File: config.mk
export PLATFORM = asap7
export DESIGN_NAME = ctrl_time_capture_12
export DESIGN_NICKNAME = d
export VERILOG_FILES = /design/src/rtl/ctrl_time_capture_12.sv
export SDC_FILE = /design/constraint.sdc
export NUM_CORES = 1
export LEC_CHECK = 0
export ABC_AREA = 1
export BUFFER_PORTS_ARGS = -buffer_cell BUFx2_ASAP7_75t_R
export CORE_UTILIZATION = 23
export CORNER = TC
export CTS_CLUSTER_DIAMETER = 25
export DETAILED_ROUTE_END_ITERATION = 10
export PLACE_DENSITY = 0.5
export REMOVE_ABC_BUFFERS = 1
export SYNTH_ARGS = -nofsm -noshare
export SYNTH_HDL_FRONTEND = slang
export SYNTH_SLANG_ARGS = --single-unit
File: constraint.sdc
# times in ps, capacitances in fF
create_clock -name clk -period 763 [get_ports clk]
set_clock_uncertainty 20 [all_clocks]
set_input_delay 152.6 -clock clk [delete_from_list [all_inputs] [get_ports clk]]
set_output_delay 152.6 -clock clk [all_outputs]
set_load 2 [all_outputs]
File: src/rtl/ctrl_time_capture_12.sv
// Switching-event recorder: captures up to 12 (time, value) transitions of x
// against the shared step counter, in the replay scheduler's slot format.
module ctrl_time_capture_12 (
   input  logic        clk,
   input  logic        sta,
   input  logic [11:0] counter,
   input  logic        x,
   input  logic        arm,
   input  logic [11:0] stop_time,
   output logic [11:0] time_1,
   output logic [11:0] time_2,
   output logic [11:0] time_3,
   output logic [11:0] time_4,
   output logic [11:0] time_5,
   output logic [11:0] time_6,
   output logic [11:0] time_7,
   output logic [11:0] time_8,
   output logic [11:0] time_9,
   output logic [11:0] time_10,
   output logic [11:0] time_11,
   output logic [11:0] time_12,
   output logic        value_1,
   output logic        value_2,
   output logic        value_3,
   output logic        value_4,
   output logic        value_5,
   output logic        value_6,
   output logic        value_7,
   output logic        value_8,
   output logic        value_9,
   output logic        value_10,
   output logic        value_11,
   output logic        value_12,
   output logic [3:0]  n_evt,
   output logic        busy,
   output logic        done,
   output logic        ovf
);

   typedef enum logic [1:0] {
      IDLE = 2'd0,
      CAPT = 2'd1,
      DONE = 2'd2
   } state_t;

   state_t      state_q;
   logic [11:0] time_q [12];
   logic [11:0] value_q;
   logic [3:0]  wr_ptr_q;
   logic        x_q;
   logic        busy_q;
   logic        done_q;
   logic        ovf_q;

   logic        trans;
   logic        full;
   logic        at_stop;
   logic [11:0] stamp;

   assign trans   = (x != x_q);
   assign full    = (wr_ptr_q == 4'd12);
   assign at_stop = (counter == stop_time);
   // +1 lines the stamp up with the replay trigger at counter == time-1
   assign stamp   = counter + 12'd1;

   always_ff @(posedge clk or posedge sta) begin
      if (sta) begin
         state_q  <= IDLE;
         for (int i = 0; i < 12; i++) time_q[i] <= 12'h000;
         value_q  <= 12'h000;
         wr_ptr_q <= 4'd0;
         x_q      <= 1'b0;
         busy_q   <= 1'b0;
         done_q   <= 1'b0;
         ovf_q    <= 1'b0;
      end else begin
         x_q <= x;
         case (state_q)
            IDLE, DONE: begin
               if (arm) begin
                  for (int i = 0; i < 12; i++) time_q[i] <= 12'h000;
                  value_q  <= 12'h000;
                  wr_ptr_q <= 4'd0;
                  ovf_q    <= 1'b0;
                  busy_q   <= 1'b1;
                  done_q   <= 1'b0;
                  state_q  <= CAPT;
               end else if (state_q == DONE && trans && full) begin
                  ovf_q <= 1'b1;
               end
            end
            CAPT: begin
               if (trans) begin
                  if (!full) begin
                     time_q[wr_ptr_q]  <= stamp;
                     value_q[wr_ptr_q] <= x;
                     wr_ptr_q          <= wr_ptr_q + 4'd1;
                  end else begin
                     ovf_q <= 1'b1;
                  end
               end
               if (at_stop || full) begin
                  busy_q  <= 1'b0;
                  done_q  <= 1'b1;
                  state_q <= DONE;
               end
            end
            default: begin
               busy_q  <= 1'b0;
               done_q  <= 1'b0;
               state_q <= IDLE;
            end
         endcase
      end
   end

   assign time_1   = time_q[0];
   assign time_2   = time_q[1];
   assign time_3   = time_q[2];
   assign time_4   = time_q[3];
   assign time_5   = time_q[4];
   assign time_6   = time_q[5];
   assign time_7   = time_q[6];
   assign time_8   = time_q[7];
   assign time_9   = time_q[8];
   assign time_10  = time_q[9];
   assign time_11  = time_q[10];
   assign time_12  = time_q[11];
   assign value_1  = value_q[0];
   assign value_2  = value_q[1];
   assign value_3  = value_q[2];
   assign value_4  = value_q[3];
   assign value_5  = value_q[4];
   assign value_6  = value_q[5];
   assign value_7  = value_q[6];
   assign value_8  = value_q[7];
   assign value_9  = value_q[8];
   assign value_10 = value_q[9];
   assign value_11 = value_q[10];
   assign value_12 = value_q[11];
   assign n_evt    = wr_ptr_q;
   assign busy     = busy_q;
   assign done     = done_q;
   assign ovf      = ovf_q;

endmodule

==> Word level (Yosys, flattened, before mapping) <==
Cells that the tools add are included.
{ "word_totals": {"regBits": 166, "output_inout_bits": 163} }
{ "op_classes": {"add_sub_neg": 2, "n_lt_le_gt_ge": 4, "n_eq_ne": 11, "mux": 32, "bitwise_logic": 1, "reduce_logical": 11} }
{ "ops": {"columns": ["op", "count"], "rows": [
  ["$mux 144", 3],
  ["$pmux 144 s2", 1],
  ["$bwmux 144", 1],
  ["$demux 12 s4", 1],
  ["$mux 12", 4],
  ["$pmux 12 s2", 1],
  ["$add 12x1->12 const B", 1],
  ["$bwmux 12", 1],
  ["$eq 12x12->1", 1],
  ["$mux 4", 3],
  ["$ne 2x2->1 const B", 5],
  ["$mux 1", 9],
  ["$pmux 4 s2", 1],
  ["$reduce_and 4->1", 2],
  ["$pmux 1 s2", 3],
  ["$ge 5x5->1 const B", 1],
  ["$lt 4x5->1 const B", 1],
  ["$lt 5x1->1 const B", 1],
  ["$not 4->5", 1],
  ["$add 4x1->4 const B", 1],
  ["$demux 1 s4", 1],
  ["$eq 4x4->1 const B", 1],
  ["$ge 4x1->1 const B", 1],
  ["$logic_and 1x1->1", 4],
  ["other kinds (11)", 12]
]} }

==> Longest topological paths before layout <==
Gate-level depths: netlist of the first run.
{ "depth": {"depth_word": 9, "depth_mapped": 9} }

==> Worst setup path before layout of the first run <==
No wires, ideal clock.
{ "synth_path": {"path_kind": "input port to flip-flop", "startpoint": "in counter[0]", "endpoint": "reg time_q (netlist bit time_10[11])", "setup_ps": 26.6, "t_arrival_ps": 339.7, "path_slack_ps": 376.8, "path_stages": 8, "n_path_buf": 2, "path_cell_list": "BUFx3 NAND2x1 NOR2x1 NAND2x2 NOR2x1 XNOR2x2 BUFx3 OAI21x1"} }
{ "synth_via": {"elab_chain_len": 5} }
{ "synth_rtl": {"columns": ["element", "line", "source"], "rows": [
  ["from (decl)", "6", "input logic [11:0] counter,"],
  ["$add 12x1->12", "64", "assign stamp = counter + 12'd1;"],
  ["$bwmux 144", "95", "time_q[wr_ptr_q] <= stamp;"],
  ["$mux 144", "94", "if (!full) begin"],
  ["$mux 144", "93", "if (trans) begin"],
  ["$pmux 144 s2", "78", "case (state_q)"],
  ["to (signal, indexed assignment)", "95", null],
  ["to (decl)", "47", "logic [11:0] time_q [12];"]
]} }
Every way passes these cells. The select of a mux whose other input is x is not followed.
A chain may end at the register's enable or synchronous reset.

==> Worst setup path after layout of the first run <==
{ "layout_path": {"startpoint": "reg wr_ptr_q[0], in the netlist n_evt[0]", "endpoint": "reg value_q[3]"} }
{ "layout_via": {"elab_chain_len": 8} }
{ "layout_rtl": {"columns": ["element", "line", "source"], "rows": [
  ["from (decl)", "49", "logic [3:0] wr_ptr_q;"],
  ["from (signal assigned)", "97", "wr_ptr_q <= wr_ptr_q + 4'd1;"],
  ["$lt 4x5->1 (implied by the code) or $ge 4x1->1 (tied branches)", "96", "value_q[wr_ptr_q] <= x;"],
  ["$logic_and 1x1->1 (implied by the code)", "96", null],
  ["$mux 1 (implied by the code)", "96", null],
  ["$demux 1 s4", "96", null],
  ["$bwmux 12", "96", null],
  ["$mux 12", "94", null],
  ["$mux 12", "93", null],
  ["$pmux 12 s2", "78", null],
  ["to (signal assigned)", "70", "value_q <= 12'h000;"],
  ["to (signal assigned)", "82", "value_q <= 12'h000;"],
  ["to (signal, indexed assignment)", "96", null],
  ["to (decl)", "48", "logic [11:0] value_q;"]
]} }
Several ways; a longest one is shown, not always the timed one. The select of a mux whose other input is x is not followed.

==> run_results.csv, run 1 <==
group,metric,value,unit
run_status,status,"complete, no violations",
synthesis,synth_seq_area_share,0.472,
drt,wl_m4,283,µm
global_routing,grt_pass1_wl,5.19,mm
drt,wl_m2,1.50,mm
global_routing,grt_pass1_vias,7937,
placement,dp_hpwl,2.45,mm
synthesis,yosysTopAreaCellShare,0.472,
drt,first_iter_violations,118,
synthesis,synth-seq-cells,164,
sta,fmax,2190,MHz
cts,htreeDepth,4,
die,num_rows,88,
sta,layout_min_cycle_time,458,ps
sta,slew_viol_final,0,
worst_setup_path,max_stage_delay,97,ps
power,p_sw,0.453,mW
sta,max_slew_margin,0.0403,
worst_setup_path,cp-start-kind,"register",
synthesis,synth_area,132,µm²
cts,clock-sinks,164,
worst_setup_path,path_class,"reg -> reg",
sta,period_share,0.600,
placement,gp_congestion,0.534,
drt,vias,8832,
worst_setup_path,crit_chain,"NAND2x1 -> OAI21x1 -> NOR3x2 -> BUFx3 -> NAND2x2 -> OAI21x1",
finish,final_cell_count_no_fill,1365,
finish,nets,1206,
drt,wire_per_inst,2.65,µm
drt,ant_nets,0,
sta,hold_violations,0,
synthesis,syn_inst,862,
sta,tightest_slew,307,ps
cts,max-clock-path-buffers,2,
finish,drive_above_1_share,0.253,
power,p_int,0.473,mW
cts,cts_root_buf,"BUFx8",
cts,clk_pin_slew,14,ps
worst_setup_path,critPathCaptureType,"register",
placement,post-place-cells,1335,
power,power_frac_seq,0.246,
synthesis,syn_avg_cell_area,0.153,µm²
worst_setup_path,cp_slowest_cell,"DFFASRHQNx1",
cts,cts.repair.resized,0,
power,clock_power_share,0.305,
worst_setup_path,required,794,ps
global_routing,grt_usage,0.0666,
worst_setup_path,path_delay_family,"simple AND/OR/NAND/NOR gates",
sta,finalSetupViolCount,0,
drt,dr.pass1.iters,5,
die,die-area,672,µm²
die,die_height,25.9,µm
drt,drt_wl_total,3.62,mm
worst_setup_path,cp_common_cell,"OAI21x1",
worst_setup_path,crit_buf_inv,1,
synthesis,ys_top_cells_by_area,"DFFASRHQNx1, OAI21x1, INVx1",
power,ir_drop,2.97,mV
placement,io_buffers,190,
power,power_density,5830,mW/mm²
drt,via_per_inst,6.47,
power,power.leakage,119,nW
drt,drc,0,
worst_setup_path,path_max_fanout,19,
power,combPwrFrac,0.449,
finish,diodes,0,
synthesis,synth_cell_types,31,
worst_setup_path,arrival,489,ps
worst_hold_path,hp-class,"reg -> reg",
cts,clk_latency,82,ps
cts,cts_tree,"built",
drt,routed-wl-m3,1.74,mm
power,switching_share,0.489,
global_routing,grt-ovfl-total,0,
finish,mostFrequentLayoutCell,"OAI21x1",
sta,rsz0062_at_grt,"false",
cts,cts_buffers,17,
finish,final_cell_mix,"OAI21x1, BUFx2, INVx1, DFFASRHQNx1, TIEHIx1",
die,ios,191,
global_routing,grt_max_degree,86,
die,start_util,0.232,
sta,final.setup.tns,0,ps
synthesis,yosysTopAreaCell,"DFFASRHQNx1",
cts,cts_setup_buffers,0,
die,fp.dieW,25.9,µm
die,core,567,µm²
finish,syn2layout_area_growth,20.7,%
flow_run,maxCapViolCount,0,
synthesis,ys_warn_count,1,
cts,hold_buffers,0,
[worst paths after layout]
path / start / to / slack (ps) / cells past startpoint
max: n_evt[0] / value_q[3] / 305 / 6
min: ovf / ovf / 38 / 1
max reg2reg: n_evt[0] / value_q[3] / 305 / 6
min reg2reg: ovf / ovf / 38 / 1
max in group asynchronous: sta / time_7[11] / 465 / 3
min in group asynchronous: sta / time_9[4] / 88 / 2
[worst reg2reg max path: cells and delay by family, from the launching register on]
kind            cells  stage delay, ps
compound gates      2              56
simple gates        3             175
flops               1              97
buf+inv             1              80
[layer usage]
layer | vias to the layer above | track usage | share of wire
M7 | - | 0 | 0
M5 | 0 | 0.0174 | 0.027
M3 | 427 | 0.129 | 0.48
M1 | 3170 | - | -
M4 | 116 | 0.0298 | 0.078
M2 | 5119 | 0.150 | 0.41
M6 | 0 | 0 | 0
[layout make-up]
cell class | count | area, µm²
fillers | 2637 | 408
flip-flops and latches | 164 | 62.2
multi-input cells | 461 | 55.4
repair buffers | 195 | 14.5
inverters | 175 | 7.87
tie cells | 164 | 7.17
clock buffers | 23 | 6.08
well taps | 176 | 5.13
clock inverters | 7 | 0.598
[sequential cells by signal (all words and copies together) (netlist names), 4 cells and up]
register  flops
n_evt         4
time_1       12
time_10      12
time_11      12
time_12      12
time_2       12
time_3       12
time_4       12
time_5       12
time_6       12
time_7       12
time_8       12
time_9       12
value_q      12
[cell usage after synthesis]
cell / count
OAI21x1: 310
INVx1: 167
DFFASRHQNx1: 164
NAND2x1: 29
NOR2x1: 27
BUFx2: 23
BUFx3: 20
NAND2x2: 18
BUFx6f: 12
NAND3x2: 11
XNOR2x2: 11
XOR2x2: 11
AND2x2: 9
AND3x1: 7
NAND3x1: 6
INVx2: 5
AO21x1: 4
AOI21x1: 4
BUFx4f: 4
OR4x1: 4
NOR2x2: 3
BUFx12f: 2
INVx3: 2
OR3x1: 2
AND2x4: 1
AND3x2: 1
INVx4: 1
NOR3x1: 1
NOR3x2: 1
OA21x2: 1
TIEHIx1: 1
[through the flow]
step / setup WS (ps) / hold WS [ps] / cell area (µm²) / power (mW) / util
after floorplan: 102 / 36.0 / 133 / 0.548 / -
after detailed placement: 260 / 38.3 / 152 / 0.654 / 0.268
after CTS: 305 / 38.2 / 159 / 0.940 / 0.280
final: 305 / 37.6 / 159 / 0.926 / 0.280
after global placement: 262 / 38.4 / 152 / 0.652 / 0.268
after global routing: 289 / 39.0 / 159 / 0.967 / 0.280
[kinds of logic (layout without fill, tap and decap cells)]
kind of cell / after synthesis / after routing / synth area share
xor+xnor: 22 / 22 / 0.0268
compound gates: 319 / 319 / 0.282
other cells: 1 / 164 / 0.000332
buf+inv: 236 / 400 / 0.106
simple gates: 120 / 120 / 0.113
flops: 164 / 164 / 0.472
[power by group through the flow]
stage	clock network (mW)	registers, mW	logic (mW)
4_1_cts	0.290	0.228	0.422
6_report	0.282	0.228	0.415
2_1_floorplan	0	0.230	0.318
3_5_place_dp	0	0.232	0.422
3_3_place_gp	0	0.232	0.420
5_1_grt	0.298	0.230	0.439
(Power assumes the default switching activity.)
==> run 2, diff against run 1 <==
--- a/config.mk
+++ b/config.mk
@@ -11,7 +11,7 @@
 export CORNER = TC
 export CTS_CLUSTER_DIAMETER = 25
 export DETAILED_ROUTE_END_ITERATION = 10
-export PLACE_DENSITY = 0.5
+export PLACE_DENSITY = 0.51
 export REMOVE_ABC_BUFFERS = 1
 export SYNTH_ARGS = -nofsm -noshare
 export SYNTH_HDL_FRONTEND = slang
==> constraint.sdc (replaced) <==
# times in ps, capacitances in fF
create_clock -name clk -period 374 [get_ports clk]
set_clock_uncertainty 20 [all_clocks]
set_input_delay 74.8 -clock clk [delete_from_list [all_inputs] [get_ports clk]]
set_output_delay 74.8 -clock clk [all_outputs]
set_load 2 [all_outputs]
==> run_results.csv, run 2 (synthesis results as in run 1) <==
group,metric,value,unit
run_status,status,"complete, no violations",
drt,ant_nets,0,
worst_setup_path,cp_slowest_cell,"DFFASRHQNx1",
sta,setup_ws,20.1,ps
cts,htreeDepth,4,
power,ir_drop,6.08,mV
power,combPwrFrac,0.469,
finish,fillers,2640,
cts,hold_buffers,4,
worst_setup_path,critPathCaptureType,"register",
drt,via_per_inst,6.41,
cts,max-clock-path-buffers,2,
finish,drive_above_1_share,0.279,
sta,final.setup.tns,0,ps
worst_setup_path,crit_buf_inv,3,
sta,holdWs,6.96,ps
die,core,567,µm²
drt,drt_wl_total,3.66,mm
sta,tightest_slew,198,ps
cts,clock-sinks,164,
die,start_util,0.232,
power,p_int,1.03,mW
die,ios,191,
worst_setup_path,max_stage_delay,75,ps
sta,period_share,0.946,
die,die_height,25.9,µm
placement,io_buffers,190,
worst_setup_path,path_delay_family,"buffers and inverters",
sta,max_slew_margin,0.381,
finish,syn2layout_area_growth,23.8,%
finish,mostFrequentLayoutCell,"OAI21x1",
drt,wire_per_inst,2.60,µm
cts,clk_latency,89,ps
worst_hold_path,hp-class,"in -> async",
finish,nets,1246,
sta,layout_min_cycle_time,354,ps
finish,final_cell_mix,"OAI21x1, BUFx2, INVx1, DFFASRHQNx1, TIEHIx1",
power,power.leakage,124,nW
global_routing,grt_pass1_wl,5.24,mm
global_routing,grt_pass1_vias,8157,
flow_run,maxCapViolCount,0,
drt,vias,9022,
worst_setup_path,required,407,ps
die,fp.dieW,25.9,µm
power,clock_power_share,0.301,
power,switching_share,0.481,
power,power_density,12100,mW/mm²
power,p_sw,0.950,mW
placement,post-place-ws,10.5,ps
placement,dp_hpwl,2.57,mm
finish,diodes,0,
global_routing,grt_usage,0.0667,
drt,first_iter_violations,98,
drt,dr.pass1.iters,3,
worst_setup_path,cp-start-kind,"register",
power,power_frac_seq,0.229,
sta,hold_violations,0,
worst_setup_path,path_class,"reg -> reg",
worst_setup_path,path_max_fanout,44,
sta,fmax,2830,MHz
die,num_rows,88,
placement,gp_congestion,0.552,
die,die-area,672,µm²
cts,cts_root_buf,"BUFx8",
sta,rsz0062_at_grt,"false",
cts,clk_pin_slew,15,ps
worst_setup_path,crit_chain,"INVx2 -> NOR2x2 -> INVx1 -> NAND3x2 -> BUFx6f -> OAI21x1 -> OAI21x1",
global_routing,grt_max_degree,87,
cts,cts_tree,"built",
sta,slew_viol_final,0,
cts,cts_buffers,17,
global_routing,grt-ovfl-total,0,
worst_setup_path,cp_common_cell,"OAI21x1",
cts,cts_setup_buffers,0,
drt,drc,0,
cts,cts.repair.resized,0,
worst_setup_path,arrival,387,ps
sta,finalSetupViolCount,0,
## run 2: worst register-to-register path, stage by stage (launching register included)
cell         delay, ps
DFFASRHQNx1         75
INVx2               28
NOR2x2              24
INVx1               20
NAND3x2             30
BUFx6f              36
OAI21x1             84
OAI21x1             13
## run 2: metrics by stage
stage | cells | total power, mW | cell area [µm²] | utilization
after floorplan | 964 | 1.08 | 133 | -
after global placement | 1371 | 1.40 | 156 | 0.275
after detailed placement | 1371 | 1.40 | 156 | 0.275
after CTS | 1407 | 2.00 | 163 | 0.287
after global routing | 1407 | 2.06 | 163 | 0.287
final | 1407 | 1.98 | 163 | 0.287
## run 2: area by class of cell
| class | instances | area (µm²) | share of cell area |
|---|---|---|---|
| Sequential cell | 164 | 62.2 | 0.382 |
| Multi-Input combinational cell | 461 | 55.4 | 0.340 |
| Timing Repair Buffer | 235 | 18.2 | 0.112 |
| Inverter | 175 | 7.87 | 0.0483 |
| Tie cell | 164 | 7.17 | 0.0440 |
| Clock buffer | 23 | 6.11 | 0.0375 |
| Tap cell | 176 | 5.13 | 0.0315 |
| Clock inverter | 9 | 0.846 | 0.00519 |
## run 2: final timing paths
kind | startpoint | to | slack (ps) | cells after the start
max | state_q[0] | time_2[10] | 20 | 7
min | sta | time_9[5] | 7 | 4
max reg2reg | state_q[0] | time_2[10] | 20 | 7
min reg2reg | ovf | ovf | 38 | 1
max in group asynchronous | sta | time_8[4] | 210 | 5
min in group clk | arm | done | 8 | 3
## run 2: routing by layer
| metal | global-route usage | vias to the layer above | wire length [µm] |
|---|---|---|---|
| M1 | - | 3254 | - |
| M2 | 0.155 | 5227 | 1550 |
| M3 | 0.129 | 426 | 1750 |
| M4 | 0.0273 | 115 | 267 |
| M5 | 0.0163 | 0 | 92 |
| M6 | 0 | 0 | 0 |
| M7 | 0 | - | 0 |
## run 2: power groups by stage
stage	combinational, mW	sequential (mW)	clock (mW)
finish	0.927	0.453	0.595
global route	0.978	0.456	0.627
CTS	0.942	0.454	0.609
detailed placement	0.940	0.461	0
global placement	0.938	0.461	0
floorplan	0.618	0.465	0
==> run 3, diff against run 2 <==
--- a/config.mk
+++ b/config.mk
@@ -7,6 +7,7 @@
 export LEC_CHECK = 0
 export ABC_AREA = 1
 export BUFFER_PORTS_ARGS = -buffer_cell BUFx2_ASAP7_75t_R
+export CORE_ASPECT_RATIO = 1.1
 export CORE_UTILIZATION = 23
 export CORNER = TC
 export CTS_CLUSTER_DIAMETER = 25
==> run_results.csv, run 3 (synthesis results as in run 1) <==
group,metric,value,unit
power,ir_drop,5.17,mV
cts,htreeDepth,4,
worst_setup_path,path_max_fanout,12,
worst_setup_path,path_class,"reg -> reg",
drt,via_per_inst,6.40,
cts,cts_setup_buffers,0,
cts,cts_tree,"built",
drt,first_iter_violations,139,
finish,mostFrequentLayoutCell,"OAI21x1",
worst_setup_path,crit_chain,"NOR2x1 -> OAI21x1 -> NOR3x2 -> BUFx3 -> NAND2x2 -> OAI21x1",
global_routing,grt_max_degree,68,
die,num_rows,92,
worst_setup_path,ff2ff_setup_slack,19,ps
drt,wl_m4,268,µm
drt,dr.pass1.iters,4,
worst_hold_path,hp-class,"in -> async",
placement,io_buffers,190,
finish,final_cell_mix,"OAI21x1, BUFx2, INVx1, DFFASRHQNx1, TIEHIx1",
global_routing,grt-ovfl-total,0,
cts,cts_buffers,17,
worst_setup_path,cp-start-kind,"register",
global_routing,grt_pass1_wl,5.32,mm
cts,max-clock-path-buffers,2,
placement,gp_congestion,0.512,
sta,layout_min_cycle_time,355,ps
cts,clk_latency,83,ps
sta,hold_violations,0,
die,core,565,µm²
placement,post-place-cells,1380,
die,die_height,27.1,µm
placement,post-place-ws,10.3,ps
worst_setup_path,r2r_cells,6,
global_routing,grt_usage,0.0678,
global_routing,grt_pass1_vias,8246,
sta,slew_viol_final,0,
worst_setup_path,max_stage_delay,76,ps
sta,finalSetupViolCount,0,
drt,wire_per_inst,2.57,µm
drt,ant_nets,0,
drt,wl_m2,1.49,mm
sta,tightest_slew,148,ps
sta,period_share,0.948,
power,power_density,12300,mW/mm²
sta,final.setup.tns,0,ps
finish,nets,1248,
cts,cts.repair.resized,0,
worst_setup_path,arrival,395,ps
finish,syn2layout_area_growth,25.3,%
flow_run,maxCapViolCount,0,
drt,vias,9073,
drt,drc,0,
finish,final_cell_count_no_fill,1417,
worst_setup_path,required,414,ps
cts,clock-sinks,164,
worst_setup_path,critPathCaptureType,"register",
placement,dp_hpwl,2.56,mm
finish,diodes,0,
power,power.leakage,127,nW
sta,rsz0062_at_grt,"false",
sta,fmax,2820,MHz
die,ios,191,
sta,holdWs,14.2,ps
worst_setup_path,critPathLaunch,"state_q[0]",
die,start_util,0.233,
finish,fin_util,0.292,
drt,drt_wl_total,3.65,mm
worst_setup_path,cp_slowest_cell,"DFFASRHQNx1",
die,die-area,672,µm²
worst_setup_path,worstReg2RegEnd,"time_4[5]",
sta,setup_ws,19.5,ps
worst_setup_path,timing.rr.start,"state_q[0]",
worst_setup_path,cp_common_cell,"OAI21x1",
cts,clk_pin_slew,14,ps
sta,max_slew_margin,0.538,
drt,routed-wl-m3,1.76,mm
finish,drive_above_1_share,0.280,
die,fp.dieW,24.8,µm
run_status,status,"complete, no violations",
cts,cts_root_buf,"BUFx8",
==> run 3: changes by cell type in the layout (fill, tap and decap cells not counted) <==
cell / before / now
INVx6: 1 / 4
BUFx2: 197 / 195
BUFx24: 0 / 2
BUFx3: 35 / 33
BUFx6f: 4 / 6
BUFx8: 2 / 4
INVx4: 4 / 2
INVx5: 4 / 2
CKINVDCx5p33: 0 / 1
CKINVDCx6p67: 0 / 1
INVx3: 4 / 3
==> run 3: worst max-delay path by stage <==
stage	endpoint	depth (start not counted)
floorplan	n_evt[0]	4
global placement	value_q[11]	7
detailed placement	time_12[6]	7
CTS	time_12[2]	6
global route	time_4[8]	7
finish	time_4[5]	6
==> run 3: routing by layer <==
layer  track usage  share of wire  up-vias
M7               0              0        -
M6               0              0        0
M5          0.0237          0.034        0
M4          0.0264          0.073      121
M3           0.131           0.48      405
M2           0.152           0.41     5288
M1               -              -     3259
==> run 3: through the flow <==
step                power [mW]  area [µm²]
floorplan                 1.08         133
global placement          1.41         157
detailed placement        1.42         157
CTS                       2.05         165
global route              2.11         165
finish                    2.03         165
==> run 3: worst max-delay path: cells and delay by family, from the launching register on <==
kind	cells	cell delay, ps
compound gates	2	56
buf+inv	1	53
flops	1	76
simple gates	3	124
==> run 3: layout make-up <==
| cell class | count | area [µm²] |
|---|---|---|
| Timing Repair Buffer | 237 | 19.1 |
| Tie cell | 164 | 7.17 |
| Fill cell | 2579 | 400 |
| Clock inverter | 9 | 1.41 |
| Sequential cell | 164 | 62.2 |
| Tap cell | 184 | 5.37 |
| Inverter | 175 | 7.87 |
| Multi-Input combinational cell | 461 | 55.4 |
| Clock buffer | 23 | 6.44 |
==> run 3: where the power goes <==
| part | switching, mW | internal (mW) | leakage [nW] |
|---|---|---|---|
| Combinational | 0.685 | 0.258 | 92.0 |
| Sequential | 0.0245 | 0.428 | 23.4 |
| Clock | 0.250 | 0.380 | 11.3 |
| Total | 0.959 | 1.07 | 127 |
==> run 3: timing repair <==
item	4_1_cts	5_1_grt
endpoints found under the setup margin	0	0
endpoints found under the hold margin	16	13
hold buffers	4	1
